==> src/rtl/seq_bit_serializer_if.sv <==
// ---------------------------------------------------------------------------
// seq_bit_serializer_if
// Byte handshake between a producer and seq_bit_serializer.
//   in_valid  producer -> serializer : byte offered on in_data
//   in_data   producer -> serializer : 8-bit payload
//   in_last   producer -> serializer : byte closes its frame
//   in_ready  serializer -> producer : FIFO has room for a byte
// master = producer side, slave = serializer side.
// ---------------------------------------------------------------------------
interface seq_bit_serializer_if;
  logic       in_valid;
  logic [7:0] in_data;
  logic       in_last;
  logic       in_ready;

  modport master (output in_valid, output in_data, output in_last, input in_ready);
  modport slave  (input in_valid, input in_data, input in_last, output in_ready);
endinterface

==> src/rtl/seq_bit_serializer.sv <==
// ---------------------------------------------------------------------------
// seq_bit_serializer
// Buffers bytes in a small FIFO and emits each frame as a gap-free serial bit
// stream, announced by a one-cycle start pulse. halt aborts the current frame
// and flushes the FIFO.
//
// Ports:
//   clk        in   clock, rising edge
//   rst_n      in   asynchronous active-low reset
//   in_bus     slave modport of seq_bit_serializer_if (in_valid/in_data/
//              in_last in, in_ready out; in_ready is combinational from count)
//   halt       in   abort frame, flush FIFO (priority over everything else)
//   start      out  one-cycle pulse, the cycle before the first bit of a frame
//   bit_out    out  serial data bit
//   bit_valid  out  bit_out carries frame data this cycle
//   busy       out  FSM not idle
//   underrun   out  sticky: FIFO ran dry in the middle of a frame
//   frame_cnt  out  completed frames, wraps
//
// Configuration macro:
//   SER_LSB_FIRST_EN  defined   -> bytes serialised LSB first
//                     undefined -> MSB first (default)
// ---------------------------------------------------------------------------
module seq_bit_serializer #(
  parameter int DEPTH = 4,   // power of two, >= 2
  parameter int CNT_W = 8
) (
  input  logic                 clk,
  input  logic                 rst_n,
  seq_bit_serializer_if.slave  in_bus,
  input  logic                 halt,
  output logic                 start,
  output logic                 bit_out,
  output logic                 bit_valid,
  output logic                 busy,
  output logic                 underrun,
  output logic [CNT_W-1:0]     frame_cnt
);

  localparam int PTR_W = $clog2(DEPTH);
  localparam logic [PTR_W:0] FULL_CNT = (PTR_W+1)'(DEPTH);

  typedef enum logic [1:0] {IDLE, START, SHIFT, STALL} state_t;

  // Bit ordering helpers: lead_bit is the bit on the wire next,
  // shift_out drops that bit so the following one becomes the lead.
`ifdef SER_LSB_FIRST_EN
  function automatic logic lead_bit(input logic [7:0] b);
    return b[0];
  endfunction
  function automatic logic [7:0] shift_out(input logic [7:0] b);
    return {1'b0, b[7:1]};
  endfunction
`else
  function automatic logic lead_bit(input logic [7:0] b);
    return b[7];
  endfunction
  function automatic logic [7:0] shift_out(input logic [7:0] b);
    return {b[6:0], 1'b0};
  endfunction
`endif

  // FIFO storage: {last, data} per entry
  logic [8:0]       mem [DEPTH];
  logic [PTR_W-1:0] wr_ptr;
  logic [PTR_W-1:0] rd_ptr;
  logic [PTR_W:0]   count;
  logic [8:0]       head;
  logic             push;
  logic             pop;

  state_t     state;
  logic [7:0] shreg;
  logic [2:0] bit_cnt;
  logic       cur_last;

  assign in_bus.in_ready = (count != FULL_CNT);
  assign push = in_bus.in_valid & in_bus.in_ready & ~halt;
  assign head = mem[rd_ptr];

  // Pop conditions mirror the FSM's load points so FIFO and FSM stay in step.
  always_comb begin
    pop = 1'b0;
    if (!halt && count != '0) begin
      case (state)
        START:   pop = 1'b1;
        SHIFT:   pop = (bit_cnt == 3'd7) && !cur_last;
        STALL:   pop = 1'b1;
        default: pop = 1'b0;
      endcase
    end
  end

  always_ff @(posedge clk) begin
    if (push) mem[wr_ptr] <= {in_bus.in_last, in_bus.in_data};
  end

  always_ff @(posedge clk or negedge rst_n) begin
    if (!rst_n) begin
      wr_ptr <= '0;
      rd_ptr <= '0;
      count  <= '0;
    end else if (halt) begin
      wr_ptr <= '0;
      rd_ptr <= '0;
      count  <= '0;
    end else begin
      if (push) wr_ptr <= wr_ptr + PTR_W'(1);
      if (pop)  rd_ptr <= rd_ptr + PTR_W'(1);
      case ({push, pop})
        2'b10:   count <= count + (PTR_W+1)'(1);
        2'b01:   count <= count - (PTR_W+1)'(1);
        default: count <= count;
      endcase
    end
  end

  // bit_out is registered, so on a load the first bit goes straight to
  // bit_out and shreg keeps the whole byte; each advance presents the
  // lead bit of the shifted register.
  always_ff @(posedge clk or negedge rst_n) begin
    if (!rst_n) begin
      state     <= IDLE;
      shreg     <= '0;
      bit_cnt   <= '0;
      cur_last  <= 1'b0;
      start     <= 1'b0;
      bit_out   <= 1'b0;
      bit_valid <= 1'b0;
      busy      <= 1'b0;
      underrun  <= 1'b0;
      frame_cnt <= '0;
    end else if (halt) begin
      state     <= IDLE;
      start     <= 1'b0;
      bit_valid <= 1'b0;
      busy      <= 1'b0;
    end else begin
      case (state)
        IDLE: begin
          start <= 1'b0;
          if (count != '0) begin
            state <= START;
            start <= 1'b1;
            busy  <= 1'b1;
          end
        end
        START: begin
          start     <= 1'b0;
          state     <= SHIFT;
          shreg     <= head[7:0];
          bit_out   <= lead_bit(head[7:0]);
          cur_last  <= head[8];
          bit_cnt   <= 3'd0;
          bit_valid <= 1'b1;
        end
        SHIFT: begin
          if (bit_cnt != 3'd7) begin
            shreg   <= shift_out(shreg);
            bit_out <= lead_bit(shift_out(shreg));
            bit_cnt <= bit_cnt + 3'd1;
          end else if (cur_last) begin
            state     <= IDLE;
            bit_valid <= 1'b0;
            busy      <= 1'b0;
            frame_cnt <= frame_cnt + CNT_W'(1);
          end else if (count != '0) begin
            // next byte of the same frame follows with no gap
            shreg    <= head[7:0];
            bit_out  <= lead_bit(head[7:0]);
            cur_last <= head[8];
            bit_cnt  <= 3'd0;
          end else begin
            state     <= STALL;
            bit_valid <= 1'b0;
            underrun  <= 1'b1;
          end
        end
        STALL: begin
          if (count != '0) begin
            state     <= SHIFT;
            shreg     <= head[7:0];
            bit_out   <= lead_bit(head[7:0]);
            cur_last  <= head[8];
            bit_cnt   <= 3'd0;
            bit_valid <= 1'b1;
          end
        end
        default: state <= IDLE;
      endcase
    end
  end

endmodule

==> src/flat_wrapper.sv <==
// flat-port wrapper written by rule: the top's interface ports become plain ports
module seq_bit_serializer_flat 
#(
  parameter int DEPTH = 4,                        
  parameter int CNT_W = 8
)
  (clk, rst_n, halt, start, bit_out, bit_valid, busy, underrun, frame_cnt, in_bus_in_valid, in_bus_in_data, in_bus_in_last, in_bus_in_ready);
  seq_bit_serializer_if in_bus_i ();
  input  logic clk;
  input  logic rst_n;
  input  logic halt;
  output logic start;
  output logic bit_out;
  output logic bit_valid;
  output logic busy;
  output logic underrun;
  output logic [CNT_W-1:0] frame_cnt;
  input wire logic [$bits(in_bus_i.in_valid)-1:0] in_bus_in_valid;
  input wire logic [$bits(in_bus_i.in_data)-1:0] in_bus_in_data;
  input wire logic [$bits(in_bus_i.in_last)-1:0] in_bus_in_last;
  output wire logic [$bits(in_bus_i.in_ready)-1:0] in_bus_in_ready;
  assign in_bus_i.in_valid = in_bus_in_valid;
  assign in_bus_i.in_data = in_bus_in_data;
  assign in_bus_i.in_last = in_bus_in_last;
  assign in_bus_in_ready = in_bus_i.in_ready;
  seq_bit_serializer #(.DEPTH(DEPTH), .CNT_W(CNT_W)) u_core (.clk(clk), .rst_n(rst_n), .in_bus(in_bus_i), .halt(halt), .start(start), .bit_out(bit_out), .bit_valid(bit_valid), .busy(busy), .underrun(underrun), .frame_cnt(frame_cnt));
endmodule
==> config.mk <==
export PLATFORM = asap7
export DESIGN_NAME = seq_bit_serializer_flat
export DESIGN_NICKNAME = d
export VERILOG_FILES = /design/src/rtl/seq_bit_serializer_if.sv /design/src/rtl/seq_bit_serializer.sv /design/src/flat_wrapper.sv
export SDC_FILE = /design/constraint.sdc
export NUM_CORES = 1
export LEC_CHECK = 0
export BUFFER_PORTS_ARGS = -buffer_cell BUFx2_ASAP7_75t_R
export CAP_MARGIN = 20
export CORE_UTILIZATION = 55
export CORNER = TC
export DETAILED_ROUTE_END_ITERATION = 10
export PLACE_DENSITY = 0.76
export SLEW_MARGIN = 20
export SYNTH_ARGS = -nofsm -noshare
export SYNTH_HDL_FRONTEND = slang
export SYNTH_SLANG_ARGS = --single-unit
==> constraint.sdc <==
# times in ps, capacitances in fF
create_clock -name clk -period 380 [get_ports clk]
set_clock_uncertainty 10 [all_clocks]
set_input_delay 38 -clock clk [delete_from_list [all_inputs] [get_ports clk]]
set_output_delay 38 -clock clk [all_outputs]
set_load 1 [all_outputs]
Yosys cells after proc, flatten, opt, wreduce, memory -nomap -nowiden:

Memory sizes are Yosys's and may differ from the RTL's.
Cells that the tools add are included.

* register bits after elaboration: 34
* bits in writable memories: 36
* bits of input ports: 13
* output and inout bits: 14
* word-level logic and storage cells: 110
* memories kept: 1

Memories
* u_core.mem: words 4, bits a word 9, rd ports 1, clocked after Yosys merged registers in 0, wr ports 1, line seq_bit_serializer.sv:64 `logic [8:0] mem [DEPTH];`

* add/subtract/negate cells: 6
* equal/unequal tests: 16
* muxes and demuxes: 47
* bitwise gates (word level): 6
* reduce and logical (&&, ||, !) cells: 21

Operator list (number)
* 8-bit two-way mux: 3
* 8-bit case mux with 3 select lines: 1
* 1-bit two-way mux: 20
* 2-bit two-way mux: 10
* 4-bit AND reduction: 5
* 3-bit nonzero test: 5
* 3-bit two-way mux: 4
* 3-bit inequality test (second input constant): 4
* 3-bit by 2-bit inequality test with 1-bit output (second input constant): 3
* 1-bit case mux with 3 select lines: 3
* 3-bit case mux with 3 select lines: 1
* 8-bit by 1-bit adder with 8-bit output (second input constant): 1
* 2-bit case mux with 4 select lines: 1
* 3-bit by 1-bit adder with 3-bit output (second input constant): 2
* 2-bit equality test (second input constant): 3
* 1-bit case mux with 2 select lines: 3
* 3-bit case mux with 2 select lines: 1
* 5-bit AND reduction: 1
* 2-bit by 1-bit adder with 2-bit output (second input constant): 2
* 2-bit by 1-bit equality test with 1-bit output (second input constant): 2
* 4-bit by 3-bit inequality test with 1-bit output (second input constant): 1
* 1-bit inverter: 4
* 2-bit nonzero test: 2
* 4-bit nonzero test: 1
* other kinds (10): 13

Logic depth before layout (Yosys ltp):

Gate-level depths: netlist of run 1.

* depth in word-level cells: 7
* mapped depth: 8
* mapped depth without buffers: 5

Worst setup path after synthesis of run 1:

No wires, ideal clock.

* path type: reg2reg
* from: register u_core.bit_cnt[1]
* to: register u_core.frame_cnt[7]
* setup time: 24.6 ps
* arrival: 309.8 ps
* required time: 345.4 ps
* path slack: 35.6 ps
* stages on the path, launching flop included: 6
* path buffers: 0
* period minus slack after synthesis: 344.4 ps
* cell sequence: DFFASRHQNx1 OR3x1 OR5x1 OR5x1 OR4x1 XNOR2x1

* cells in the longest elaborated chain, start to end: 3

RTL lines
* start, declared: line seq_bit_serializer.sv:74 `logic [2:0] bit_cnt;`
* start signal, assigned: line seq_bit_serializer.sv:161 `bit_cnt <= bit_cnt + 3'd1;`
* 3-bit inequality test: line seq_bit_serializer.sv:158 `if (bit_cnt != 3'd7) begin`
* 1-bit inverter (no line)
* 4-bit AND reduction (no line)
* end signal, assigned: line seq_bit_serializer.sv:166 `frame_cnt <= frame_cnt + CNT_W'(1);`
* end, declared: line seq_bit_serializer.sv:37 `output logic [CNT_W-1:0] frame_cnt`

No other way between the ends.
A chain may end at the register's enable or synchronous reset.

Worst setup path in the final report of run 1:

* from: register u_core.bit_cnt[2]
* to: register u_core.frame_cnt[7]

Same word-level chain as after synthesis.

==> results.cfg, run 1 <==
[status]
outcome = finished clean

[setup_path]
reg2reg_slack_ps = 29
crit_chain = OR3x1 -> OR5x1 -> OR5x1 -> OR4x1 -> XNOR2x1
endpoint_kind = register
rr_startpoint = u_core.bit_cnt[2]$_DFFE_PN0P_
crit_required_ps = 417
worst_ep_arrival_time_ps = 388
r2r_cells = 5
slowest_stage = DFFASRHQNx1
cp_max_fo = 6
r2r-end = u_core.frame_cnt[7]$_DFFE_PN0P_
critPathLaunchType = register
critical_path.most_common_cell = OR5x1
worstSetupPathType = register to register
critPathMaxStageDelay_ps = 80

[drt]
drc = 0
wl_m4_um = 69
via_per_inst = 6.433
wirelength_um = 841
first_pass_iters = 4
route.antenna.remaining_nets = 0
drt_iter0_markers = 57
route.vias.total = 3371
wl_per_cell_um = 1.605
wl_m3_um = 422
drt-m2-wl_um = 330

[clocking]
cts_max_path_buffers = 2
clock_latency_ps = 64
cts_inserted_buffers = 9
clk_pin_slew_ps = 37
root_buffer = BUFx2
cts_tree = done
cts_sinks = 69
cts_setup_buffers = 0
htree_levels = 3

[global_routing]
grt_pass1_wl_um = 1422
grt-ovfl-total = 0
gr-usage-m4_pct = 2.063
grtUsageTotal_pct = 8.056
m3_usage_pct = 16.34
grt.m2_usage_pct = 18.50
grt_max_degree = 27
grt.busiest_layer = M2
grt_pass1_vias = 3197

[floorplan]
die_w_um = 11.53
row_count = 35
ios = 27
die_y_um = 11.53
core_area_um2 = 89.81
die-area_um2 = 133.0
start_util_pct = 55.65

[power]
seqPwrFrac_pct = 48.9
peakVddDrop_mv = 3.489
power.internal_uw = 459.9
p_sw_uw = 209.8
p_leak_nw = 42.45
p_clk_share_pct = 21.1
power_frac_comb_pct = 29.9
power_uw = 669.8
swShare_pct = 31.33
power_density_nw_per_um2 = 11440

[logic_synthesis]
syn_area_um2 = 49.98
syn_area_per_cell_um2 = 0.1377
yosys.area.top_type = DFFASRHQNx1
synth_area_leaders = DFFASRHQNx1 (25%), DFFHQNx1 (21%), AO21x1 (7.7%)
synth_cells = 363
synth_top_area_share_pct = 25.03
seq_area_frac_synth_pct = 46.03
yosys_warnings = 1
ys_ff_latch = 69
yosysUniqueCellTypes = 32

[final_layout]
stdcell_area_um2 = 58.54
layout-drive-gt1-share_pct = 33.04
fillers = 481
antennaDiodeCount = 0
syn_to_final_growth_pct = 17.12
multi_input_area_um2 = 23.53
ff_latch_area_um2 = 23.01
nNetsFinal = 462

[timing]
drv_slew = 0
hold_viol = 0
fmax_ghz = 2.850
final.setup.worst_slack_ps = 29.09
fin_crit_ps = 350.9
tightestPinTransition_ps = 158.9
setup_viol = 0
relSlewSlack_pct = 50.36
setup_tns_ps = 0
grt_setup_unrepaired = no
finalCritPeriodShare_pct = 92.34

[placed_design]
portBuffers = 26
post-place-ws_ps = 29.88
dp_hpwl_um = 570.5
placed_area_um2 = 54.68
gp_congestion = 0.5672

[hold_path]
hp-class = input port to asynchronous set/reset pin

[job]
maxCapViolations = 0
[per-stage QoR]
step	instances	hold slack (ps)	util [%]
5_1_grt	524	0.6207	65.18
3_5_place_dp	480	46.30	60.88
6_report	524	1.582	65.18
4_1_cts	521	0.6857	64.94
3_3_place_gp	480	45.88	60.88
2_1_floorplan	395	6.837	-
[worst max-delay path by stage]
stage / from / to / slack (ps)
after floorplan: u_core.bit_cnt[1]$_DFFE_PN0P_ / u_core.frame_cnt[7]$_DFFE_PN0P_ / 36
after global placement: u_core.bit_cnt[2]$_DFFE_PN0P_ / u_core.frame_cnt[7]$_DFFE_PN0P_ / 37
after detailed placement: u_core.bit_cnt[2]$_DFFE_PN0P_ / u_core.frame_cnt[7]$_DFFE_PN0P_ / 30
after global routing: u_core.bit_cnt[2]$_DFFE_PN0P_ / u_core.frame_cnt[7]$_DFFE_PN0P_ / 21
final: u_core.bit_cnt[2]$_DFFE_PN0P_ / u_core.frame_cnt[7]$_DFFE_PN0P_ / 29
after CTS: u_core.bit_cnt[2]$_DFFE_PN0P_ / u_core.frame_cnt[7]$_DFFE_PN0P_ / 29
[registers in the layout, indices dropped and copies added (netlist names)]
register and count:
u_core.bit_valid 1, u_core.count 3, u_core.cur_last 1, u_core.start 1
u_core.mem 36, u_core.wr_ptr 2, u_core.bit_out 1, u_core.frame_cnt 8
u_core.state 2, u_core.bit_cnt 3, u_core.busy 1, u_core.rd_ptr 2
u_core.shreg 7, u_core.underrun 1
[power by group through the flow]
stage / clock, mW / combinational, mW / sequential (mW)
after CTS: 0.143 / 0.200 / 0.328
final: 0.142 / 0.200 / 0.328
after global placement: 0 / 0.192 / 0.335
after global routing: 0.149 / 0.211 / 0.331
after floorplan: 0 / 0.168 / 0.332
after detailed placement: 0 / 0.195 / 0.336
[critical path: cells and delay by family, from the launching register on]
kind / cells / cell delay [ps]
DFF: 1 / 80
and+or+nand+nor: 4 / 229
xor gates and xnor gates: 1 / 14
[timing repair]
action | in CTS | in global routing
hold endpoints to repair | 69 | 7
resized for setup | 0 | 0
hold buffers | 25 | 3
[synthesized netlist by cell type]
| master | instances |
|---|---|
| OA222x2 | 7 |
| OAI22x1 | 1 |
| NOR2x1 | 33 |
| OA21x2 | 17 |
| TIEHIx1 | 1 |
| OA31x2 | 1 |
| NAND2x1 | 28 |
| AND4x1 | 4 |
| OR5x1 | 4 |
| XNOR2x2 | 8 |
| AO21x1 | 44 |
| OR2x2 | 5 |
| OA211x2 | 12 |
| OR4x1 | 4 |
| NOR3x1 | 1 |
| AND2x2 | 17 |
| OA33x2 | 1 |
| AO32x1 | 2 |
| AND3x1 | 7 |
| BUFx2 | 22 |
| OAI21x1 | 3 |
| INVx1 | 41 |
| AO22x1 | 2 |
| DFFHQNx1 | 36 |
| NAND3x1 | 1 |
| AOI21x1 | 10 |
| AOI22x1 | 1 |
| AO31x2 | 1 |
| DFFASRHQNx1 | 33 |
| XNOR2x1 | 2 |
| OR3x1 | 13 |
| AOI211x1 | 1 |
[area by class of cell]
type,instances,area share [%]
multi-input combinational,230,40.20
sequential,69,39.30
timing repair buffer,65,8.369
tap,70,3.487
inverter,41,3.064
tie,33,2.466
clock buffer,12,2.192
clock inverter,4,0.9215
[per-layer routing]
| layer | up-vias | share of wire (%) |
|---|---|---|
| M1 | 1363 | - |
| M2 | 1836 | 39 |
| M3 | 153 | 50 |
| M4 | 19 | 8.2 |
| M5 | 0 | 2.1 |
| M6 | 0 | 0 |
| M7 | - | 0 |
[cell families (layout without fill, tap and decap cells)]
logic type      count (synthesis)  in the layout  share of synthesized area, %
simple gates                  117            117                         21.24
buf+inv                        63            122                         6.797
xor+xnor                       10             10                         3.267
flops                          69             69                         46.03
other cells                     1             33                       0.08751
compound gates                103            103                         22.58
[cells in the final DEF, fill, tap and decap left out, types with 8 or more instances in the layout]
master / n
AND2x2: 17
AO21x1: 44
AOI21x1: 10
BUFx2: 64
BUFx3: 11
DFFASRHQNx1: 33
DFFHQNx1: 36
INVx1: 41
NAND2x1: 28
NOR2x1: 33
OA211x2: 12
OA21x2: 17
OR3x1: 13
TIEHIx1: 33
XNOR2x2: 8
No activity file was read; power rests on OpenSTA's default activity.
==> run 2, diff against run 1 <==
- ABC_AREA: default -> 1
- PLACE_DENSITY: 0.76 -> 0.75
==> results.cfg, run 2 <==
[global_routing]
grt-ovfl-total = 0
grtUsageTotal_pct = 8.066
grt_max_degree = 30
grt_pass1_vias = 3289
grt_pass1_wl_um = 1458

[clocking]
cts_setup_buffers = 0
clk_pin_slew_ps = 37
cts_inserted_buffers = 9
cts_tree = done
root_buffer = BUFx2
clock_latency_ps = 64
cts_sinks = 69
htree_levels = 3
ctsResizeCount = 0
cts_max_path_buffers = 2

[logic_synthesis]
synth_compound_area_share_pct = 23.56
syn_area_um2 = 53.58
synth-adder-area-share_pct = 0
yosysUniqueCellTypes = 35
synthXorXnorAreaFrac_pct = 2.395
synth.most_common_cell = NOR2x1
seq_area_frac_synth_pct = 42.94
synth-async-reset-ratio_pct = 47.83
synth_cells = 391
synth_commonest_cells = NOR2x1 (62), AO21x1 (50), DFFHQNx1 (36)
yosys.area.top_type = DFFASRHQNx1
ys.flop_type = DFFHQNx1
synth_comb_area_leader = compound AO/OA/AOI/OAI gates
yosys_warnings = 1
ys_ff_latch = 69
syn_area_per_cell_um2 = 0.1370
synth_top_area_share_pct = 23.35
yosys.area_share.simple_pct = 23.29
synth_area_leaders = DFFASRHQNx1 (23%), DFFHQNx1 (20%), NOR2x1 (10%)

[floorplan]
row_count = 36
die_y_um = 11.87
die-area_um2 = 140.9
start_util_pct = 56.09
core_area_um2 = 95.53
die_w_um = 11.87
ios = 27

[timing]
fmax_ghz = 2.986
setup_viol = 0
hold_viol = 0
drv_slew = 0
finalCritPeriodShare_pct = 88.12
setup_tns_ps = 0
grt_setup_unrepaired = no
relSlewSlack_pct = 60.30
fin_crit_ps = 334.9
tightestPinTransition_ps = 127.0

[drt]
drt_iter0_markers = 68
route.vias.total = 3402
wl_m3_um = 439
first_pass_iters = 3
drc = 0
wl_m4_um = 44
wirelength_um = 872
route.antenna.remaining_nets = 0
via_per_inst = 6.174
drt-m2-wl_um = 367
wl_per_cell_um = 1.583

[setup_path]
path_buf_inv = 2
critPathLaunchType = register
critPathMaxStageDelay_ps = 99
cp_max_fo = 18
crit_required_ps = 421
cp.depth = 8
endpoint_kind = register
worstSetupPathType = register to register
rr_startpoint = u_core.count[0]$_DFFE_PN0P_
worst_ep_arrival_time_ps = 376
r2r_cells = 8
reg2reg_slack_ps = 45
crit_chain = NAND2x2 -> OAI21x1 -> NOR2x2 -> INVx3 -> OR3x1 -> BUFx3 -> NAND2x1 -> OA21x2
r2r-end = u_core.mem[0][6]$_DFFE_PP_
slowest_stage = DFFASRHQNx1
cpLargestDelayFamily = simple AND/OR/NAND/NOR gates

[power]
power_uw = 982.4
power_density_nw_per_um2 = 16010
peakVddDrop_mv = 4.249
p_leak_nw = 45.34

[final_layout]
syn_to_final_growth_pct = 14.53
final_common_cell = NOR2x1
layout-drive-gt1-share_pct = 27.56
largest_reg_flops = 36
stdcell_area_um2 = 61.37
nNetsFinal = 487
antennaDiodeCount = 0
top_register = u_core.mem
reg_top3 = u_core.mem (36), u_core.frame_cnt (8), u_core.shreg (7)
final_cell_mix = NOR2x1 (62), BUFx2 (60), AO21x1 (50)

[hold_path]
hp-start = halt
holdPathStages = 3
hp-class = input port to register
worstHoldEndpoint = u_core.bit_valid$_DFFE_PN0P_

[placed_design]
placed_area_um2 = 57.53
gp_congestion = 0.5229
dp_hpwl_um = 608.9
portBuffers = 26

[job]
maxCapViolations = 0

[status]
outcome = finished clean
run 2: cell count changes in the layout (fill, tap and decap cells not counted), moves of 8 or more:
cell and change:
AND2x2 -11, NOR2x1 +29, OA211x2 -11, OAI21x1 +17, XNOR2x2 -8, XOR2x2 +8
run 2: stage by stage:
step / util, % / setup slack, ps / hold WS (ps) / instances
floorplan: - / 71.24 / 6.837 / 423
global placement: 60.23 / 54.73 / 46.29 / 510
detailed placement: 60.23 / 50.30 / 46.79 / 510
CTS: 64.09 / 46.55 / 0.7168 / 549
global route: 64.24 / 32.49 / 5.114 / 551
finish: 64.24 / 45.14 / 6.366 / 551
run 2: per-layer routing:
| metal | vias up | GRT usage (%) | part of all wire, % |
|---|---|---|---|
| M6 | 0 | 0 | 0 |
| M4 | 22 | 2.065 | 5.0 |
| M3 | 103 | 16.87 | 50 |
| M2 | 1869 | 17.93 | 42 |
| M7 | - | 0 | 0 |
| M1 | 1408 | - | - |
| M5 | 0 | 2.470 | 2.4 |
run 2: logic make-up after synthesis:
family / after synthesis
simple gates: 132
other cells: 1
buf+inv: 60
compound gates: 121
flops: 69
xor+xnor: 8
run 2: worst max path at each step:
stage                            endpoint                   startpoint  slack [ps]
2_1_floorplan  u_core.mem[0][8]$_DFFE_PP_  u_core.count[1]$_DFFE_PN0P_          71
3_3_place_gp   u_core.mem[0][3]$_DFFE_PP_  u_core.count[0]$_DFFE_PN0P_          55
3_5_place_dp   u_core.mem[0][2]$_DFFE_PP_  u_core.count[0]$_DFFE_PN0P_          50
4_1_cts        u_core.mem[0][1]$_DFFE_PP_  u_core.count[0]$_DFFE_PN0P_          47
5_1_grt        u_core.mem[0][5]$_DFFE_PP_  u_core.count[0]$_DFFE_PN0P_          32
6_report       u_core.mem[0][6]$_DFFE_PP_  u_core.count[0]$_DFFE_PN0P_          45
run 2: area by class of cell:
class,count,area [µm²]
clock buffer,13,1.764
tie,33,1.443
inverter,41,1.997
sequential,69,23.01
clock inverter,3,0.2479
timing repair buffer,59,4.418
fill,527,34.16
multi-input combinational,261,26.39
tap,72,2.100
run 2: worst min-delay path, stage by stage:
cell    delay (ps)
BUFx2           26
NOR2x1          15
AO21x1          22
run 2: repair_timing:
action	in CTS	in global routing
endpoints found under the hold margin	69	7
setup endpoints to repair	0	0
hold buffers	23	2
run 2: where the power goes:
part	total (mW)	switching [mW]	internal [mW]
clock network	0.170	0.0813	0.0890
registers	0.403	0.0716	0.331
logic	0.409	0.216	0.193
